<file path="src/rtl/main_ctrl_fsm.sv">
// -----------------------------------------------------------------------------
// main_ctrl_fsm
//
// Multi-cycle control sequencer for an RV32I core with optional RV32M and
// ecall/ebreak support. It walks each instruction through
// FETCH -> DECODE -> EXEC -> (MEM | MULDIV) -> WB.
// Decoded control fields are captured at the end of DECODE and stay stable
// until the next DECODE.
// FETCH and MEM share a wait counter. If memory does not answer within
// MEM_TIMEOUT cycles, the sequencer raises a timeout trap.
//
// Parameters
//   SUPPORT_M    : 1 = RV32M ops are legal and use the mul/div handshake
//   SUPPORT_SYS  : 1 = ecall/ebreak are legal and raise a trap (cause 01)
//   MEM_TIMEOUT  : memory wait cycles before a timeout trap (1..65535)
//
// Ports
//   i_clk, i_rst         : clock and synchronous active-high reset
//   i_opcode/funct3/7    : instruction register fields, sampled in DECODE
//   i_memReady           : memory handshake for fetch and data access
//   i_mdDone             : mul/div unit completion
//   o_state              : current state (RST=0 .. TRAP=7)
//   o_memReq, o_memWrite, o_iFetch, o_irWrite : memory/IR control
//   o_pcWrite, o_regWrite, o_mdStart          : datapath strobes
//   o_trap, o_trapCause                       : trap pulse and held cause
//   o_ALUOp, o_ALUSrc, o_immSrc, o_immPlusSrc, o_isLoadSigned,
//   o_resultSrc                               : latched decode fields
//   o_branch, o_jal, o_jalr                   : control-flow strobes
// -----------------------------------------------------------------------------
module main_ctrl_fsm #(
    parameter int SUPPORT_M   = 1,
    parameter int SUPPORT_SYS = 1,
    parameter int MEM_TIMEOUT = 255
) (
    input  logic       i_clk,
    input  logic       i_rst,
    input  logic [6:0] i_opcode,
    input  logic [2:0] i_funct3,
    input  logic [6:0] i_funct7,
    input  logic       i_memReady,
    input  logic       i_mdDone,
    output logic [2:0] o_state,
    output logic       o_memReq,
    output logic       o_memWrite,
    output logic       o_iFetch,
    output logic       o_irWrite,
    output logic       o_pcWrite,
    output logic       o_regWrite,
    output logic       o_mdStart,
    output logic       o_trap,
    output logic [1:0] o_trapCause,
    output logic [1:0] o_ALUOp,
    output logic       o_ALUSrc,
    output logic [2:0] o_immSrc,
    output logic       o_immPlusSrc,
    output logic       o_isLoadSigned,
    output logic [1:0] o_resultSrc,
    output logic       o_branch,
    output logic       o_jal,
    output logic       o_jalr
);

    // State encoding
    localparam logic [2:0] ST_RST    = 3'd0;
    localparam logic [2:0] ST_FETCH  = 3'd1;
    localparam logic [2:0] ST_DECODE = 3'd2;
    localparam logic [2:0] ST_EXEC   = 3'd3;
    localparam logic [2:0] ST_MEM    = 3'd4;
    localparam logic [2:0] ST_MULDIV = 3'd5;
    localparam logic [2:0] ST_WB     = 3'd6;
    localparam logic [2:0] ST_TRAP   = 3'd7;

    // Opcodes
    localparam logic [6:0] OP_NOP    = 7'b0000000;
    localparam logic [6:0] OP_LOAD   = 7'b0000011;
    localparam logic [6:0] OP_FENCE  = 7'b0001111;
    localparam logic [6:0] OP_IMM    = 7'b0010011;
    localparam logic [6:0] OP_AUIPC  = 7'b0010111;
    localparam logic [6:0] OP_STORE  = 7'b0100011;
    localparam logic [6:0] OP_REG    = 7'b0110011;
    localparam logic [6:0] OP_LUI    = 7'b0110111;
    localparam logic [6:0] OP_BRANCH = 7'b1100011;
    localparam logic [6:0] OP_JALR   = 7'b1100111;
    localparam logic [6:0] OP_JAL    = 7'b1101111;
    localparam logic [6:0] OP_SYSTEM = 7'b1110011;

    localparam logic [6:0] F7_BASE = 7'b0000000;
    localparam logic [6:0] F7_ALT  = 7'b0100000;
    localparam logic [6:0] F7_MUL  = 7'b0000001;

    // Where DECODE sends the instruction
    localparam logic [1:0] CLS_EXEC    = 2'd0;
    localparam logic [1:0] CLS_SKIP    = 2'd1;
    localparam logic [1:0] CLS_ILLEGAL = 2'd2;
    localparam logic [1:0] CLS_SYS     = 2'd3;

    // Trap causes
    localparam logic [1:0] CAUSE_ILLEGAL  = 2'b00;
    localparam logic [1:0] CAUSE_SYSCALL  = 2'b01;
    localparam logic [1:0] CAUSE_FETCH_TO = 2'b10;
    localparam logic [1:0] CAUSE_MEM_TO   = 2'b11;

    localparam int              CNT_W     = $clog2(MEM_TIMEOUT + 1);
    localparam logic [CNT_W-1:0] TIMEOUT_V = CNT_W'(MEM_TIMEOUT);

    logic [2:0]       state_q, state_nxt;
    logic [CNT_W-1:0] wait_cnt_q;
    logic [1:0]       trap_cause_q, trap_cause_nxt;

    // Decode results (combinational, from the IR fields)
    logic [1:0] dec_class;
    logic [1:0] dec_alu_op;
    logic       dec_alu_src;
    logic [2:0] dec_imm_src;
    logic [1:0] dec_result_src;
    logic       dec_branch, dec_jal, dec_jalr;
    logic       dec_load, dec_store, dec_md;

    // Fields latched at the end of DECODE
    logic [1:0] alu_op_q;
    logic       alu_src_q;
    logic [2:0] imm_src_q;
    logic       imm_plus_src_q;
    logic       load_signed_q;
    logic [1:0] result_src_q;
    logic       is_branch_q, is_jal_q, is_jalr_q;
    logic       is_load_q, is_store_q, is_md_q;

    logic wait_expired;

    // -------------------------------------------------------------------------
    // Instruction decode
    // -------------------------------------------------------------------------
    always_comb begin
        dec_class      = CLS_EXEC;
        dec_alu_op     = 2'b00;
        dec_alu_src    = 1'b0;
        dec_imm_src    = 3'b000;
        dec_result_src = 2'b00;
        dec_branch     = 1'b0;
        dec_jal        = 1'b0;
        dec_jalr       = 1'b0;
        dec_load       = 1'b0;
        dec_store      = 1'b0;
        dec_md         = 1'b0;
        unique case (i_opcode)
            OP_NOP, OP_FENCE: dec_class = CLS_SKIP;
            OP_LOAD: begin
                dec_alu_src    = 1'b1;
                dec_imm_src    = 3'b000;
                dec_result_src = 2'b01;
                dec_load       = 1'b1;
            end
            OP_STORE: begin
                dec_alu_src = 1'b1;
                dec_imm_src = 3'b011;
                dec_store   = 1'b1;
            end
            OP_IMM: begin
                dec_alu_op  = 2'b10;
                dec_alu_src = 1'b1;
                // slli/srli/srai carry a shamt instead of a full immediate
                dec_imm_src = (i_funct3[1:0] == 2'b01) ? 3'b010 : 3'b001;
            end
            OP_REG: begin
                if (i_funct7 == F7_BASE || i_funct7 == F7_ALT) begin
                    dec_alu_op = 2'b10;
                end else if (i_funct7 == F7_MUL && SUPPORT_M != 0) begin
                    dec_alu_op = 2'b11;
                    dec_md     = 1'b1;
                end else begin
                    dec_class = CLS_ILLEGAL;
                end
            end
            OP_LUI, OP_AUIPC: begin
                dec_imm_src    = 3'b100;
                dec_result_src = 2'b10;
            end
            OP_BRANCH: begin
                dec_alu_op  = 2'b01;
                dec_imm_src = 3'b101;
                dec_branch  = 1'b1;
            end
            OP_JALR: begin
                dec_alu_src    = 1'b1;
                dec_imm_src    = 3'b110;
                dec_result_src = 2'b11;
                dec_jalr       = 1'b1;
            end
            OP_JAL: begin
                dec_imm_src    = 3'b111;
                dec_result_src = 2'b11;
                dec_jal        = 1'b1;
            end
            OP_SYSTEM: begin
                // funct3=000 selects ecall/ebreak; any other funct3 is illegal
                if (i_funct3 == 3'b000 && SUPPORT_SYS != 0)
                    dec_class = CLS_SYS;
                else
                    dec_class = CLS_ILLEGAL;
            end
            default: dec_class = CLS_ILLEGAL;
        endcase
    end

    // The timeout fires when this cycle's increment would reach MEM_TIMEOUT.
    // A ready in the same cycle takes priority.
    assign wait_expired = !i_memReady && (wait_cnt_q == TIMEOUT_V - CNT_W'(1));

    // -------------------------------------------------------------------------
    // Next-state logic
    // -------------------------------------------------------------------------
    always_comb begin
        state_nxt      = state_q;
        trap_cause_nxt = trap_cause_q;
        unique case (state_q)
            ST_RST: state_nxt = ST_FETCH;
            ST_FETCH: begin
                if (i_memReady) begin
                    state_nxt = ST_DECODE;
                end else if (wait_expired) begin
                    state_nxt      = ST_TRAP;
                    trap_cause_nxt = CAUSE_FETCH_TO;
                end
            end
            ST_DECODE: begin
                unique case (dec_class)
                    CLS_SKIP: state_nxt = ST_FETCH;
                    CLS_ILLEGAL: begin
                        state_nxt      = ST_TRAP;
                        trap_cause_nxt = CAUSE_ILLEGAL;
                    end
                    CLS_SYS: begin
                        state_nxt      = ST_TRAP;
                        trap_cause_nxt = CAUSE_SYSCALL;
                    end
                    default: state_nxt = ST_EXEC;
                endcase
            end
            ST_EXEC: begin
                if (is_branch_q)
                    state_nxt = ST_FETCH;
                else if (is_load_q || is_store_q)
                    state_nxt = ST_MEM;
                else if (is_md_q)
                    state_nxt = ST_MULDIV;
                else
                    state_nxt = ST_WB;
            end
            ST_MEM: begin
                if (i_memReady) begin
                    state_nxt = is_store_q ? ST_FETCH : ST_WB;
                end else if (wait_expired) begin
                    state_nxt      = ST_TRAP;
                    trap_cause_nxt = CAUSE_MEM_TO;
                end
            end
            ST_MULDIV: begin
                if (i_mdDone)
                    state_nxt = ST_WB;
            end
            ST_WB:   state_nxt = ST_FETCH;
            ST_TRAP: state_nxt = ST_FETCH;
            default: state_nxt = ST_RST;
        endcase
    end

    // -------------------------------------------------------------------------
    // State, wait counter and trap cause
    // -------------------------------------------------------------------------
    always_ff @(posedge i_clk) begin
        if (i_rst) begin
            state_q      <= ST_RST;
            wait_cnt_q   <= '0;
            trap_cause_q <= 2'b00;
        end else begin
            state_q <= state_nxt;
            // Every entry into FETCH or MEM comes from a different state,
            // so any state change restarts the count.
            if (state_nxt != state_q)
                wait_cnt_q <= '0;
            else if ((state_q == ST_FETCH || state_q == ST_MEM) && !i_memReady)
                wait_cnt_q <= wait_cnt_q + CNT_W'(1);
            if (state_nxt == ST_TRAP)
                trap_cause_q <= trap_cause_nxt;
        end
    end

    // -------------------------------------------------------------------------
    // Decode field latch (captured once, at the end of DECODE)
    // -------------------------------------------------------------------------
    always_ff @(posedge i_clk) begin
        if (i_rst) begin
            alu_op_q       <= 2'b00;
            alu_src_q      <= 1'b0;
            imm_src_q      <= 3'b000;
            imm_plus_src_q <= 1'b0;
            load_signed_q  <= 1'b0;
            result_src_q   <= 2'b00;
            is_branch_q    <= 1'b0;
            is_jal_q       <= 1'b0;
            is_jalr_q      <= 1'b0;
            is_load_q      <= 1'b0;
            is_store_q     <= 1'b0;
            is_md_q        <= 1'b0;
        end else if (state_q == ST_DECODE) begin
            alu_op_q       <= dec_alu_op;
            alu_src_q      <= dec_alu_src;
            imm_src_q      <= dec_imm_src;
            imm_plus_src_q <= ~i_opcode[5];
            load_signed_q  <= i_funct3[2];
            result_src_q   <= dec_result_src;
            is_branch_q    <= dec_branch;
            is_jal_q       <= dec_jal;
            is_jalr_q      <= dec_jalr;
            is_load_q      <= dec_load;
            is_store_q     <= dec_store;
            is_md_q        <= dec_md;
        end
    end

    // -------------------------------------------------------------------------
    // Outputs
    // -------------------------------------------------------------------------
    assign o_state     = state_q;
    assign o_memReq    = (state_q == ST_FETCH) || (state_q == ST_MEM);
    assign o_iFetch    = (state_q == ST_FETCH);
    // Only asserted in MEM, so it can never overlap with o_iFetch
    assign o_memWrite  = (state_q == ST_MEM) && is_store_q;
    assign o_irWrite   = (state_q == ST_FETCH) && i_memReady;
    assign o_pcWrite   = ((state_q == ST_DECODE) && (dec_class == CLS_SKIP))
                       || ((state_q == ST_EXEC) && is_branch_q)
                       || ((state_q == ST_MEM) && i_memReady && is_store_q)
                       || (state_q == ST_WB)
                       || (state_q == ST_TRAP);
    assign o_regWrite  = (state_q == ST_WB);
    assign o_mdStart   = (state_q == ST_EXEC) && is_md_q;
    assign o_trap      = (state_q == ST_TRAP);
    assign o_trapCause = trap_cause_q;

    assign o_branch    = (state_q == ST_EXEC) && is_branch_q;
    assign o_jal       = (state_q == ST_WB) && is_jal_q;
    assign o_jalr      = (state_q == ST_WB) && is_jalr_q;

    assign o_ALUOp        = alu_op_q;
    assign o_ALUSrc       = alu_src_q;
    assign o_immSrc       = imm_src_q;
    assign o_immPlusSrc   = imm_plus_src_q;
    assign o_isLoadSigned = load_signed_q;
    assign o_resultSrc    = result_src_q;

endmodule

</file>
<file path="config.mk">
export PLATFORM = ihp-sg13g2
export DESIGN_NAME = main_ctrl_fsm
export DESIGN_NICKNAME = d
export VERILOG_FILES = /design/src/rtl/main_ctrl_fsm.sv
export SDC_FILE = /design/constraint.sdc
export NUM_CORES = 1
export LEC_CHECK = 0
export BUFFER_PORTS_ARGS = -buffer_cell sg13g2_buf_2
export CORE_MARGIN = 17
export CORE_UTILIZATION = 60
export DETAILED_ROUTE_END_ITERATION = 10
export GPL_ROUTABILITY_DRIVEN = 1
export PLACE_DENSITY = 0.93
export SLEW_MARGIN = 25
export SYNTH_ARGS = -nofsm -noshare
export SYNTH_HDL_FRONTEND = slang
export SYNTH_SLANG_ARGS = --single-unit
</file>
<file path="constraint.sdc">
create_clock -name i_clk -period 3.5 [get_ports i_clk]
set_input_delay 0.7 -clock i_clk [delete_from_list [all_inputs] [get_ports i_clk]]
set_output_delay 0.7 -clock i_clk [all_outputs]
set_load 0.05 [all_outputs]
</file>
<file path="ihp-sg13g2_excerpts/config.mk">
# From ihp-sg13g2/config.mk (excerpt)
# The design's config.mk overrides what is set with ?=.
export DONT_USE_CELLS += \
sg13g2_lgcp_1 \
sg13g2_sighold \
sg13g2_slgcp_1 \
sg13g2_dfrbp_2
export IO_PLACER_V ?= Metal2
export IO_PLACER_H ?= Metal3
export MIN_ROUTING_LAYER    ?= Metal2
export MAX_ROUTING_LAYER    ?= Metal5
</file>
<file path="ihp-sg13g2_excerpts/tech.lef">
# From ihp-sg13g2/lef/sg13g2_tech.lef (excerpt)
LAYER Metal2
  TYPE ROUTING ;
  DIRECTION VERTICAL ;
  PITCH 0.48 ;
  WIDTH 0.20 ;
END Metal2
LAYER Metal3
  TYPE ROUTING ;
  DIRECTION HORIZONTAL ;
  PITCH 0.42 ;
  WIDTH 0.20 ;
END Metal3
LAYER Metal4
  TYPE ROUTING ;
  DIRECTION VERTICAL ;
  PITCH 0.48 ;
  WIDTH 0.20 ;
END Metal4
LAYER Metal5
  TYPE ROUTING ;
  DIRECTION HORIZONTAL ;
  PITCH 0.42 ;
  WIDTH 0.20 ;
END Metal5
# From ihp-sg13g2/lef/sg13g2_stdcell.lef (excerpt)
SITE CoreSite
  CLASS CORE ;
  SIZE 0.48 BY 3.78 ;
END CoreSite
</file>
<file path="ihp-sg13g2_excerpts/setRC.tcl">
# From ihp-sg13g2/setRC.tcl (excerpt)
# kohm/um and pF/um, for estimates until the routed wires are extracted.
set_layer_rc -layer Metal2 -resistance 2.53519E-03 -capacitance 1.69121E-04
set_layer_rc -layer Metal3 -resistance 1.54329E-03 -capacitance 1.82832E-04
set_layer_rc -layer Metal4 -resistance 6.31424E-04 -capacitance 1.66454E-04
set_layer_rc -layer Metal5 -resistance 6.84051E-04 -capacitance 8.57431E-05
set_wire_rc -signal -resistance 2.07259E-03 -capacitance 1.73072E-04
set_wire_rc -clock -resistance 2.48603E-03 -capacitance 1.44812E-04
</file>
<file path="ihp-sg13g2_excerpts/cells.lib">
/* An excerpt, not the whole library; the values are those that the flow read. Cells: for some kinds
   of gate, the type with the most instances after synthesis. It also covers part of the worst setup
   path after synthesis. Delay tables are given for some arcs of that path, cut to the rows and
   columns near its slews and loads. Where several tables fit an arc's edges, the slowest sets its
   delay; tables that set no delay on this path are left out. Further tables are examples, with
   their first few index points only. Everything else is left out. */
/* ihp-sg13g2/lib/sg13g2_stdcell_typ_1p20V_25C.lib */
library (sg13g2_stdcell_typ_1p20V_25C) {
  delay_model : table_lookup;
  capacitive_load_unit (1,pf);
  leakage_power_unit : "1pW";
  time_unit : "1ns";
  voltage_unit : "1V";
  nom_temperature : 25;
  nom_voltage : 1.2;
  operating_conditions (sg13g2_stdcell_typ_1p20V_25C) {
    process : 1;
    temperature : 25;
    voltage : 1.2;
  }
  lu_table_template (TIMING_DELAY_7x7ds1) {
    variable_1 : input_net_transition;
    variable_2 : total_output_net_capacitance;
  }
  power_lut_template (passive_POWER_7x1ds1) {
    variable_1 : input_transition_time;
  }
  cell (sg13g2_a221oi_1) {
    area : 14.5152;
    pin (Y) {
      direction : "output";
      function : "!((A1*A2)+(B1*B2)+C1)";
      timing () {
        related_pin : "B2";
        timing_sense : negative_unate;
        timing_type : combinational;
        when : "(A1 * !A2 * B1 * !C1)";
        cell_fall (TIMING_DELAY_7x7ds1) {
          index_1 ("0.6408, 1.263");
          index_2 ("0.001, 0.0234, 0.039");
          values ( \
            "0.1694, 0.353987, 0.444873", \
            "0.220905, 0.479876, 0.597688" \
          );
        }
      }
    }
    pin (A1) {
      direction : "input";
      capacitance : 0.00296655;
      rise_capacitance : 0.00294125;
      fall_capacitance : 0.00299185;
    }
    pin (A2) {
      direction : "input";
      capacitance : 0.00300247;
      rise_capacitance : 0.00305076;
      fall_capacitance : 0.00295419;
    }
    pin (B1) {
      direction : "input";
      capacitance : 0.00292453;
      rise_capacitance : 0.00291621;
      fall_capacitance : 0.00293285;
    }
    pin (B2) {
      direction : "input";
      capacitance : 0.00302059;
      rise_capacitance : 0.00308525;
      fall_capacitance : 0.00295594;
    }
    pin (C1) {
      direction : "input";
      capacitance : 0.0028559;
      rise_capacitance : 0.00293337;
      fall_capacitance : 0.00277843;
    }
  }
  cell (sg13g2_buf_8) {
    area : 23.5872;
    pin (X) {
      direction : "output";
      function : "A";
      timing () {
        related_pin : "A";
        timing_sense : positive_unate;
        timing_type : combinational;
        cell_rise (TIMING_DELAY_7x7ds1) {
          index_1 ("0.174, 0.3294");
          index_2 ("0.001, 0.1872");
          values ( \
            "0.118276, 0.194256", \
            "0.153844, 0.234287" \
          );
        }
      }
    }
    pin (A) {
      direction : "input";
      capacitance : 0.00856578;
      rise_capacitance : 0.00870885;
      fall_capacitance : 0.00842272;
    }
  }
  cell (sg13g2_dfrbpq_1) {
    area : 48.9888;
    cell_leakage_power : 510.516;
    pin (Q) {
      direction : "output";
      function : "IQ";
      timing () {
        related_pin : "CLK";
        timing_sense : non_unate;
        timing_type : rising_edge;
        cell_rise (TIMING_DELAY_7x7ds1) {
          index_1 ("0.0186, 0.0966");
          index_2 ("0.039, 0.0648");
          values ( \
            "0.264872, 0.336742", \
            "0.303134, 0.374646" \
          );
        }
      }
    }
    pin (CLK) {
      direction : "input";
      capacitance : 0.00276968;
      rise_capacitance : 0.00296935;
      fall_capacitance : 0.00253673;
      internal_power () {
        rise_power (passive_POWER_7x1ds1) {
          index_1 ("0.0186, 0.0966, 0.174");
          values ( \
            "0.0110468, 0.0106605, 0.0106869" \
          );
        }
      }
    }
    pin (D) {
      direction : "input";
      capacitance : 0.00141962;
      rise_capacitance : 0.00140953;
      fall_capacitance : 0.00142972;
    }
    pin (RESET_B) {
      direction : "input";
      capacitance : 0.00508666;
      rise_capacitance : 0.00509659;
      fall_capacitance : 0.00507838;
    }
    ff (IQ,IQN) {
      clear : "RESET_B'";
      clocked_on : "CLK";
      next_state : "D";
    }
  }
  cell (sg13g2_nand2_1) {
    area : 7.2576;
    cell_leakage_power : 81.2456;
    pin (Y) {
      direction : "output";
      function : "!(A*B)";
    }
    pin (A) {
      direction : "input";
      capacitance : 0.00288593;
      rise_capacitance : 0.00292764;
      fall_capacitance : 0.00284422;
    }
    pin (B) {
      direction : "input";
      capacitance : 0.00297812;
      rise_capacitance : 0.00309603;
      fall_capacitance : 0.0028602;
    }
  }
  cell (sg13g2_nand2b_1) {
    area : 9.072;
    pin (Y) {
      direction : "output";
      function : "!(!A_N*B)";
      timing () {
        related_pin : "B";
        timing_sense : negative_unate;
        timing_type : combinational;
        cell_fall (TIMING_DELAY_7x7ds1) {
          index_1 ("0.0186, 0.0966");
          index_2 ("0.001, 0.0234");
          values ( \
            "0.0378554, 0.132506", \
            "0.0611691, 0.167966" \
          );
        }
      }
    }
    pin (A_N) {
      direction : "input";
      capacitance : 0.00224218;
      rise_capacitance : 0.0022721;
      fall_capacitance : 0.00221226;
    }
    pin (B) {
      direction : "input";
      capacitance : 0.00302537;
      rise_capacitance : 0.00314371;
      fall_capacitance : 0.00290704;
    }
  }
  cell (sg13g2_nor3_1) {
    area : 9.072;
    pin (Y) {
      direction : "output";
      function : "!(A+B+C)";
      timing () {
        related_pin : "C";
        timing_sense : negative_unate;
        timing_type : combinational;
        cell_rise (TIMING_DELAY_7x7ds1) {
          index_1 ("0.0186, 0.0966, 0.174");
          index_2 ("0.0234, 0.039, 0.0648");
          values ( \
            "0.255903, 0.392517, 0.618077", \
            "0.28532, 0.42247, 0.648649", \
            "0.315647, 0.452484, 0.678887" \
          );
        }
      }
    }
    pin (A) {
      direction : "input";
      capacitance : 0.00301098;
      rise_capacitance : 0.00297013;
      fall_capacitance : 0.00305182;
    }
    pin (B) {
      direction : "input";
      capacitance : 0.00302226;
      rise_capacitance : 0.00301265;
      fall_capacitance : 0.00303188;
    }
    pin (C) {
      direction : "input";
      capacitance : 0.00289876;
      rise_capacitance : 0.00297618;
      fall_capacitance : 0.00282134;
    }
  }
  cell (sg13g2_o21ai_1) {
    area : 9.072;
    cell_leakage_power : 126.64;
    pin (Y) {
      direction : "output";
      function : "!((A1+A2)*B1)";
      timing () {
        related_pin : "B1";
        timing_sense : negative_unate;
        timing_type : combinational;
        when : "(!A1 * A2)";
        cell_rise (TIMING_DELAY_7x7ds1) {
          index_1 ("0.0186, 0.0966, 0.174");
          index_2 ("0.039, 0.0648");
          values ( \
            "0.156151, 0.242507", \
            "0.200681, 0.287231", \
            "0.241251, 0.329751" \
          );
        }
      }
    }
    pin (A1) {
      direction : "input";
      capacitance : 0.00337155;
      rise_capacitance : 0.00346418;
      fall_capacitance : 0.00327892;
    }
    pin (A2) {
      direction : "input";
      capacitance : 0.0033406;
      rise_capacitance : 0.00352754;
      fall_capacitance : 0.00315366;
    }
    pin (B1) {
      direction : "input";
      capacitance : 0.00320963;
      rise_capacitance : 0.00329962;
      fall_capacitance : 0.00311964;
    }
  }
}
</file>
# == Yosys cells after proc, flatten, opt, wreduce, memory -nomap -nowiden ==
# Index checks and enable logic that the tools add are counted.
# word_totals
regBits,29
output_inout_bits,26
word_cells,117
# op_classes
add_sub_neg,1
eq_ne,32
mux,35
bitwise_logic,1
n_reduce_logical,33
# op_table
operator,count
one-hot mux 3 bit (6 select lines),2
== test 7 x 6 -> 1 bit (second input constant),4
== test 7 bit (second input constant),4
two-way mux 2 bit,11
two-way mux 3 bit,6
one-hot mux 2 bit (3 select lines),3
== test 3 bit (second input constant),5
== test 7 x 5 -> 1 bit (second input constant),2
logical NOT 7 bit,2
logical AND 1 bit,11
two-way mux 1 bit,10
OR reduction 2 bit,5
adder 8 x 1 -> 8 bit (second input constant),1
== test 8 bit (second input constant),1
one-hot mux 2 bit (4 select lines),1
OR reduction 8 bit,1
== test 7 x 1 -> 1 bit (second input constant),1
== test 7 x 2 -> 1 bit (second input constant),1
== test 7 x 4 -> 1 bit (second input constant),1
logical OR 1 bit,7
AND reduction 7 bit,1
== test 3 x 2 -> 1 bit (second input constant),2
logical NOT 3 bit,2
!= test 2 bit (second input constant),3
other kinds (13),15

# == Logic depth before layout (Yosys ltp) ==
# logic_depth
ltp_word,10
depth_mapped,8
mapped_depth_nobuf,5

# == Worst setup path before layout ==
# OpenSTA, ideal clock, no wires.
# synth_path
path_kind,reg2out
start,register state_q[2] (netlist: o_state[2])
end,output port o_pcWrite
t_arrival_ns,1.534
required_ns,2.800
setup_slack_ns,1.266
path_stages_with_launch,6
n_path_buf,1
path_cell_list,dfrbpq_1 buf_8 nand2b_1 nor3_1 a221oi_1 o21ai_1
# synth_between
elab_chain_cells,6
word_cells_on_any_way,13
classes_between,5 x eq/ne; 8 x reduce/logical
# synth_lines
element,line_no,rtl
from (decl),106,"logic [2:0] state_q, state_nxt;"
from (signal assigned),277,state_q <= state_nxt;
== test 3 x 2 -> 1 bit (tied with other cells),331,assign o_pcWrite = ((state_q == ST_DECODE) && (dec_class == CLS_SKIP))
"logical AND 1 bit, on equally long branches","331, 332, 333",
logical OR 1 bit / logical AND 1 bit (equally long branches),"332, 333",
logical OR 1 bit,333,|| ((state_q == ST_MEM) && i_memReady && is_store_q)
logical OR 1 bit,334,|| (state_q == ST_WB)
logical OR 1 bit *,335,|| (state_q == ST_TRAP);
to (decl),47,"output logic o_pcWrite,"
# Mark *: on every way between the ends. The rest lies on a longest branch, timed or not.

# == Final worst setup path ==
# layout_path
start,register state_q[1] (netlist: o_state[1])
end,output port o_pcWrite
# The elaborated chain is that of the path after synthesis.

# == Cells and area after synthesis, for the excerpt's cell types ==
# synth_cell_usage
cell_type,count,area_um2
dfrbpq_1,29,1420.7
nand2_1,26,188.7
o21ai_1,23,208.7
a221oi_1,13,188.7
nor3_1,11,99.8
nand2b_1,7,63.5
buf_8,2,47.2
other types (27),132,1302.6
all cells,243,3519.7

# == Slew, load and delay along the worst setup path after synthesis ==
# OpenSTA, ideal clock, no wires.
# synth_path_start
path_kind,reg2out
launch_clk_at_ns,0.0000
# synth_arcs
cell_type,pins,edge_in_out,input_slew_ns,output_load_pF,arc_delay_ns
dfrbpq_1,CLK to Q,rise to rise,0.0000,0.0610,0.3170
buf_8,A to X,rise to rise,0.2537,0.0336,0.1502
nand2b_1,B to Y,rise to fall,0.0405,0.0087,0.0780
nor3_1,C to Y,fall to rise,0.0654,0.0531,0.5338
a221oi_1,B2 to Y,rise to fall,0.6812,0.0031,0.1907
o21ai_1,B1 to Y,fall to rise,0.1458,0.0500,0.2639
# synth_capture
t_arrival_ns,1.5337
required_ns,2.8000
setup_slack_ns,1.2663

==> key figures <==
Status
  – Status: completed

Timing
  – Fin Clk Skew: between 0.004 and 0.005 ns
  – Final worst path period share: 0.6390
  – Worst slew pin tran: 0.3882 ns
  – Slew Viols, Final: 0
  – Min Tclk post-route: 2.236 ns
  – Max-slew headroom: 0.8452
  – Final setup vio count: 0
  – Setup TNS: 0 ns
  – F_max: approximately 450 MHz
  – Final Hold Vio Count: 0
  – Final WS setup: about 1.3 ns
  – RSZ-0062 raised after global routing: no
  – Worst hold margin: 0.3042 ns
  – Max-fanout violation count: 0

Routing
  – DR vias: ~2000
  – 1st-pass router iterations: 4
  – Detailed Route WL: 7471 um
  – Antenna viol nets, final: 0
  – Via density per instance: approximately 6.0
  – Wirelength per Cell: between 20 and 25 um
  – DRC errors left: 0
  – DRT iter0 DRCs: roughly 130

Floorplanning
  – Die width: about 110 um
  – Die Area: approximately 12000 um2
  – Die Ht: 110.6 um
  – Num rows: 19
  – CORE AREA: about 5400 um2
  – Tap cells: 0
  – Initial Util: 0.6462
  – I/O Pins: 47

Worst setup path
  – Startpoint Class: flop
  – Setup CP Type: reg2out
  – Reg2reg end: wait_cnt_q[4]
  – Crit-path max FO: 8
  – Critical Path Sink Type: primary output
  – R2R Setup Slk: roughly 1.6 ns
  – Critical Path AT: between 1.5 and 2 ns
  – Required @ worst endpoint: between 2 and 3 ns
  – Reg2reg start: o_state[0]
  – R2r worst-path depth: 7

Global routing
  – Initial antenna violation count: 0
  – First-pass GRT wire length: around 12000 um
  – Largest net degree at the start of global routing: 9
  – Grt ovf: 0
  – GRT Resource Usage Total: 0.08704
  – Vias in the first global route: 1941

Layout
  – Diodes inserted: 0
  – Synthesis-to-finish area growth: 20.57%
  – Post-route insts no fill: 330
  – Fin util: 0.7791
  – Layout cell share with drive strength beyond 1: 0.1818
  – Most frequent cells in the layout: 46 x buf_2, 29 x dfrbpq_1, 29 x tiehi, 26 x nand2_1, 23 x o21ai_1
  – Commonest non-fill, non-tap cell in the layout: buf_2
  – Nets: between 300 and 400

Placed design
  – Pre-CTS setup slack: about 1.4 ns
  – Inst Count DP: approximately 320
  – Hpwl dp: around 6000 um
  – GP Congestion: roughly 0.54
  – IO Port Bufs: between 40 and 50

Clocking
  – # resized after CTS: 0
  – Root Buffer: buf_4
  – Worst skew pair latency: 0.22 ns
  – Clock Sinks: 29
  – CTS Buf Count: 9
  – Clock transition at the registers of the reported paths: roughly 0.04 ns
  – Hold Buf Count CTS: 0
  – # Post-CTS Setup Buffers: 0
  – CTS tree: done
  – Max H-tree Level: 3
  – CTS Buffer Depth: 2

Job
  – MaxCap Viol Count: 0

Logic synthesis
  – Top_reg_cell synth: dfrbpq_1
  – Synth top area share: 0.4036
  – Post-synth top area cell: dfrbpq_1
  – Seq/Total Area, Yosys: 0.4036
  – Synthesis warning total: 1
  – Syn Inst Count: approximately 240
  – Mean Syn Cell Area: roughly 14 um2
  – Synth unique cells: 34
  – Mapped Area: 3520 um2
  – Flops & latches, synth: 29
  – Dominant cells by area after synthesis: dfrbpq_1 40%, o21ai_1 5.9%, a221oi_1 5.4%, nand2_1 5.4%, a21oi_1 4.6%

Hold path
  – Hold depth: 2
  – Hold Path Sink: is_load_q
  – Worst hold start: is_load_q
  – Worst min path class: reg2reg

Power
  – Pwr dens: 261.1 nW/um2
  – Static Leak: a little under 100 nW
  – Max IR drop VDD: around 4.3 mV
==> per-layer routing <==
layer	track usage	share of wire	wire [um]	vias up
Metal2	0.2281	0.50	3770	868
Metal1	-	-	-	1032
Metal4	0	0.048	361	0
Metal5	0	0	0	-
Metal3	0.1323	0.45	3340	81
==> cells in the mapped netlist, types with 6 or more instances <==
library cell	instances
dfrbpq_1	29
nand2_1	26
o21ai_1	23
nor2_1	20
a21oi_1	18
a221oi_1	13
inv_1	11
nor3_1	11
nor4_1	9
buf_1	8
nand2b_1	7
nor2b_1	7
and2_1	6
==> metrics by stage <==
step | instance area (um2) | power (W)
after global routing | 4244 | 0.001159
final | 4244 | 0.001108
after floorplan | 3723 | 0.0008423
after global placement | 4097 | 0.0009219
after detailed placement | 4097 | 0.0009312
after CTS | 4244 | 0.001106
==> power by group <==
group / internal (W) / switching, W / total [W]
Clock: 0.0000963 / 0.0000798 / 0.000176
Combinational: 0.000124 / 0.000280 / 0.000404
Sequential: 0.000506 / 0.0000218 / 0.000528
==> state kept, by name, summed over array words and instances, names as in the netlist, 2 cells and up <==
| name | count |
|---|---|
| o_state | 3 |
| o_resultSrc | 2 |
| o_immSrc | 3 |
| wait_cnt_q | 8 |
| o_ALUOp | 2 |
| o_trapCause | 2 |
==> worst max-delay path by stage <==
stage                      startpoint       endpoint  slack, ns  cells after the start
after floorplan            o_state[2]      o_pcWrite       1.27                      5
after global placement    i_opcode[2]      o_pcWrite       1.40                      5
after detailed placement  i_opcode[2]  wait_cnt_q[4]       1.37                      6
after CTS                  o_state[1]      o_pcWrite       1.29                      7
after global routing       o_state[1]      o_pcWrite       1.09                      7
final                      o_state[1]      o_pcWrite       1.26                      7
==> cells by family (layout without fill, tap and decap cells) <==
logic type / count (synthesis) / in the layout / synth area share
compound gates: 63 / 63 / 0.1891
xor+xnor: 7 / 7 / 0.02887
buf+inv: 25 / 84 / 0.06031
flops: 29 / 29 / 0.4036
mux: 2 / 2 / 0.01031
other cells: 1 / 29 / 0.002062
simple gates: 116 / 116 / 0.3057
==> critical path, stage by stage (launching register included) <==
cell and delay, ns:
dfrbpq_1 0.21, buf_1 0.18, buf_1 0.19, nand3b_1 0.24, nor2_1 0.18, a221oi_1 0.08
o21ai_1 0.07, buf_2 0.17
==> final cells by class <==
type,instances,area [um2]
multi-input combinational,188,1880
fill,238,1203
timing repair buffer,61,526.2
clock inverter,3,16.33
sequential,29,1421
clock buffer,9,130.6
inverter,11,59.88
tie,29,210.5
No activity file was read; power rests on OpenSTA's default activity.
